==> src/rtl/pifo_reader.sv <==
// PIFO head reader: pops the PIFO head into a 2-entry in-order output buffer with optional
// inter-pop gap. Define PIFO_READER_STATS_EN to add the saturating o__pop_count output.
module pifo_reader #(
  parameter int unsigned MAX_PRIORITY = 256,
  parameter int unsigned DATA_WIDTH   = 8,
  parameter int unsigned POP_GAP      = 0,
  localparam int unsigned PRIO_WIDTH  = $clog2(MAX_PRIORITY)
) (
  input  logic                  clk,
  input  logic                  reset,
  input  logic                  i__pifo_valid,
  input  logic [PRIO_WIDTH-1:0] i__pifo_priority,
  input  logic [DATA_WIDTH-1:0] i__pifo_data,
  output logic                  o__pifo_ready,
  input  logic                  i__pifo_push,
  input  logic                  i__flush,
  output logic                  o__data_out_valid,
  output logic [PRIO_WIDTH-1:0] o__data_out_priority,
  output logic [DATA_WIDTH-1:0] o__data_out,
  input  logic                  i__data_out_ready
`ifdef PIFO_READER_STATS_EN
  ,
  output logic [15:0]           o__pop_count
`endif
);

  typedef enum logic {StReady, StGap} state_e;

  localparam logic [7:0] GapLoad = 8'(POP_GAP);

  state_e                state_q, state_d;
  logic [7:0]            gap_cnt_q, gap_cnt_d;
  logic [1:0]            occ_q, occ_d;
  logic [PRIO_WIDTH-1:0] prio0_q, prio0_d, prio1_q, prio1_d;
  logic [DATA_WIDTH-1:0] data0_q, data0_d, data1_q, data1_d;
  logic                  pop, xfer;
  logic [1:0]            slot;

  assign o__pifo_ready = reset & ~i__flush & ~i__pifo_push & (occ_q < 2'd2) & (state_q == StReady);
  assign pop           = i__pifo_valid & o__pifo_ready;
  assign xfer          = reset & ~i__flush & (occ_q != 2'd0) & i__data_out_ready;

  // Outputs are forced to zero while reset is held, independent of the registers.
  assign o__data_out_valid    = reset & (occ_q != 2'd0);
  assign o__data_out_priority = reset ? prio0_q : '0;
  assign o__data_out          = reset ? data0_q : '0;

  always_comb begin
    state_d   = state_q;
    gap_cnt_d = gap_cnt_q;
    occ_d     = occ_q + {1'b0, pop} - {1'b0, xfer};
    prio0_d   = prio0_q;
    prio1_d   = prio1_q;
    data0_d   = data0_q;
    data1_d   = data1_q;
    slot      = occ_q - {1'b0, xfer};

    if (xfer) begin
      prio0_d = prio1_q;
      data0_d = data1_q;
    end
    // New entry lands behind whatever remains after this cycle's transfer.
    if (pop) begin
      if (slot == 2'd0) begin
        prio0_d = i__pifo_priority;
        data0_d = i__pifo_data;
      end else begin
        prio1_d = i__pifo_priority;
        data1_d = i__pifo_data;
      end
    end

    unique case (state_q)
      StReady: begin
        if (pop && (GapLoad != 8'd0)) begin
          state_d   = StGap;
          gap_cnt_d = GapLoad;
        end
      end
      StGap: begin
        if (gap_cnt_q <= 8'd1) begin
          state_d   = StReady;
          gap_cnt_d = 8'd0;
        end else begin
          gap_cnt_d = gap_cnt_q - 8'd1;
        end
      end
      default: state_d = StReady;
    endcase

    if (i__flush) begin
      occ_d     = 2'd0;
      gap_cnt_d = 8'd0;
      state_d   = StReady;
    end
  end

  always_ff @(posedge clk) begin
    if (!reset) begin
      state_q   <= StReady;
      gap_cnt_q <= 8'd0;
      occ_q     <= 2'd0;
      prio0_q   <= '0;
      prio1_q   <= '0;
      data0_q   <= '0;
      data1_q   <= '0;
    end else begin
      state_q   <= state_d;
      gap_cnt_q <= gap_cnt_d;
      occ_q     <= occ_d;
      prio0_q   <= prio0_d;
      prio1_q   <= prio1_d;
      data0_q   <= data0_d;
      data1_q   <= data1_d;
    end
  end

`ifdef PIFO_READER_STATS_EN
  logic [15:0] pop_count_q, pop_count_d;

  // Flush deliberately leaves the count alone; only reset clears it.
  always_comb begin
    pop_count_d = pop_count_q;
    if (pop && (pop_count_q != 16'hFFFF)) pop_count_d = pop_count_q + 16'd1;
  end

  always_ff @(posedge clk) begin
    if (!reset) pop_count_q <= 16'd0;
    else        pop_count_q <= pop_count_d;
  end

  assign o__pop_count = pop_count_q;
`endif

endmodule
==> config.mk <==
export PLATFORM = ihp-sg13g2
export DESIGN_NAME = pifo_reader
export DESIGN_NICKNAME = d
export VERILOG_FILES = /design/src/rtl/pifo_reader.sv
export SDC_FILE = /design/constraint.sdc
export NUM_CORES = 1
export LEC_CHECK = 0
export ABC_AREA = 0
export BUFFER_PORTS_ARGS = -buffer_cell sg13g2_buf_2
export CAP_MARGIN = 0
export CELL_PAD_IN_SITES_DETAIL_PLACEMENT = 0
export CELL_PAD_IN_SITES_GLOBAL_PLACEMENT = 2
export CORE_UTILIZATION = 38
export CTS_BUF_LIST = sg13g2_buf_2 sg13g2_buf_4 sg13g2_buf_8
export DETAILED_ROUTE_END_ITERATION = 10
export PLACE_DENSITY = 0.92
export SETUP_SLACK_MARGIN = 0.02
export SLEW_MARGIN = 5
export SYNTH_ARGS = -nofsm -noshare
export SYNTH_HDL_FRONTEND = slang
export SYNTH_SLANG_ARGS = --single-unit
==> constraint.sdc <==
create_clock -name clk -period 1.05 [get_ports clk]
set_input_delay 0.105 -clock clk [delete_from_list [all_inputs] [get_ports clk]]
set_output_delay 0.105 -clock clk [all_outputs]
set_load 0.02 [all_outputs]
==> summary.txt <==
Run status
  • Outcome: completed

Min path
  • Hold Crit Class: input pin to flip-flop

Worst setup path
  • Arrival @ worst endpoint: 1.11 ns
  • CP required: 1.16 ns
  • Setup crit start kind: flip-flop
  • Type of the worst setup path: flip-flop to flip-flop
  • R2r setup slk: 0.05 ns
  • CP Capture Type: flip-flop
  • CP max FO: 4

Power and ir drop
  • VDD IR max: 5.76 mV
  • Pwr dens: 609 nW/um^2
  • Static Leakage: 331 nW
  • Power Total: 3.10 mW

Floorplanning
  • Number of tapcells: 0
  • Die span in y: 138 um
  • Die area: 19000 um^2
  • Initial Utilization: 39.9%
  • I/O pins: 40
  • Die width: 138 um
  • Core area: 10100 um^2
  • Site row count: 26

STA
  • Max-slew headroom: 92.7%
  • FMAX: 1.00 GHz
  • Worst Clk Skew: 0.00467 ns
  • Worst Tran Pin Value: 0.182 ns
  • Max-slew violation count: 0
  • Crit path time final: 0.996 ns
  • Hold Violations, Final: 0
  • Final worst-path cycle share: 94.8%
  • Final worst slack: 0.0545 ns
  • Pins over their fanout limit: 0
  • RSZ-0062 raised after global routing: yes
  • Endpoints failing setup: 0

Run
  • Max-cap violations: 0

Finish
  • P&R area growth vs syn: 26.5%
  • Ratio of cells with drive above 1 in the final layout: 21.2%
  • Fin area: 5100 um^2
  • Final cell count without fillers: 359
  • Post-layout util: 50.5%
  • # diodes: 0
  • Nets: 378

Global route
  • Metal2 Track Usage GR: 13.1%
  • Number of global-route vias before repair: 1973
  • Total GRT Usage: 5.37%
  • Metal3 global-route usage: 8.91%
  • Largest net degree at the start of global routing: 9
  • Gr busiest metal: Metal2
  • Antenna violations before repair: 0
  • Total grt overflow: 0
  • First-pass GRT wire length: 11600 um
  • GR Util Metal4: 0%

Synth
  • Synth area leader: dfrbpq_1
  • Main synth FF type: dfrbpq_1
  • Synth Instances: 237
  • Top cells by area, synth: dfrbpq_1 (52%), nand2_1 (5.9%), a21oi_1 (5.2%), a221oi_1 (4.3%), and2_1 (4.1%)
  • Synthesized area: 4030 um^2
  • Yosys warns: 1
  • Syn Area/Cell: 17.0 um^2
  • Seq/Total Area, Yosys: 52.3%
  • Count leader, synth: dfrbpq_1
  • Synth cell types: 28
  • FF+latch count, synth: 43
  • Synth top area share: 52.3%
  • Commonest cells in the netlist: dfrbpq_1 (43), nand2_1 (33), a21oi_1 (23)

Placement
  • DP Area: 4760 um^2
  • HPWL Detailed: 5560 um
  • IO Port Bufs: 39
  • Routability cong.: 0.479
  • Placed insts: 338
  • Pre-CTS setup slack: -0.0497 ns

Clocking
  • Sink Count: 43
  • Clk root buf: buf_4
  • CTS tree: built
  • H-tree Lvls: 3
  • Clk Latency, worst-skew pair: 0.24 ns
  • TritonCTS Buffers: 9
  • Max Root-Sink Buffers: 2
  • CTS clk-pin slew, worst paths: 0.04 ns

Drt
  • Total Wirelength: 7240 um
  • Via Count: 1902
  • DRC violation count after routing: 0
  • Iteration-0 DRC Markers: 119
  • DR vias/cell: 5.30
  • Drt first pass iters: 5
  • Drt wl/cell: 20.2 um
  • Final antenna-violating net count: 0
==> critical path, cell delays in order (launching register included) <==
cell and delay, ns:
dfrbpq_2 0.20, nor2b_2 0.11, nand4_1 0.16, buf_2 0.15
buf_8 0.09, or2_1 0.11, a21oi_2 0.06
==> cells by family (layout without fill, tap and decap cells) <==
family | after synthesis | count (layout) | share of synthesized area, %
buffers and inverters | 32 | 112 | 7.93
AND/OR/NAND/NOR | 99 | 99 | 21.4
AO/OA/AOI/OAI | 52 | 52 | 13.8
multiplexers | 9 | 9 | 4.05
flip-flops | 43 | 43 | 52.3
other | 1 | 43 | 0.180
XOR/XNOR | 1 | 1 | 0.360
==> stage by stage <==
stage          TNS (ns)  hold WS, ns
4_1_cts               0       0.0376
2_1_floorplan         0        0.213
5_1_grt          -0.110       0.0304
3_3_place_gp          0        0.273
6_report              0       0.0477
3_5_place_dp     -0.316        0.272
==> final timing paths <==
path,endpoint,cells past startpoint,start
setup / recovery,data1_q[2],6,occ_q[0]
hold / removal,prio1_q[7],3,i__pifo_priority[7]
setup reg to reg,data1_q[2],6,occ_q[0]
hold reg to reg,gap_cnt_q[7],1,gap_cnt_q[7]
==> sequential cells by signal (all words and copies together) (netlist names) <==
signal / cells
data1_q: 8
prio1_q: 8
state_q: 1
gap_cnt_q: 8
prio0_q: 8
occ_q: 2
data0_q: 8
==> report_power, final <==
group,total [mW],switching [mW],internal (mW)
clock network,0.705,0.375,0.329
registers,2.24,0.00563,2.24
logic,0.157,0.0922,0.0648
total,3.10,0.473,2.63
==> layout make-up <==
cell class / count / area [um^2]
flip-flops and latches: 43 / 2110
inverters: 16 / 87.1
clock buffers: 9 / 131
clock inverters: 5 / 27.2
tie cells: 43 / 312
repair buffers: 82 / 795
fillers: 610 / 5000
multi-input cells: 161 / 1640
==> metal layers <==
metal   up-vias  share of wire, %  wire length [um]
Metal2      822                55              4010
Metal4        2               1.7               126
Metal1     1049                 -                 -
Metal5        -              0.12                 9
Metal3       29                43              3100
==> what timing repair did <==
action                                  CTS  global route
hold buffers                              0             0
endpoints found under the setup margin   17            31
resized for setup                         3            20
setup buffers                             2             5
pin swaps                                 1             3
==> placed cells by master, fill, tap and decap left out <==
cell,instances
a21oi_1,17
a21oi_2,6
a221oi_1,12
a22oi_1,11
and2_1,18
and3_1,3
and3_2,1
buf_1,27
buf_2,45
buf_4,14
buf_8,5
dfrbpq_1,42
dfrbpq_2,1
inv_1,21
mux2_1,9
nand2_1,33
nand2b_1,2
nand3_1,6
nand3b_1,2
nand4_1,2
nor2_1,5
nor2_2,2
nor2b_1,4
nor2b_2,2
nor3_1,3
nor4_1,2
o21ai_1,6
or2_1,14
tiehi,43
xnor2_1,1
No activity file was read; power rests on OpenSTA's default activity.
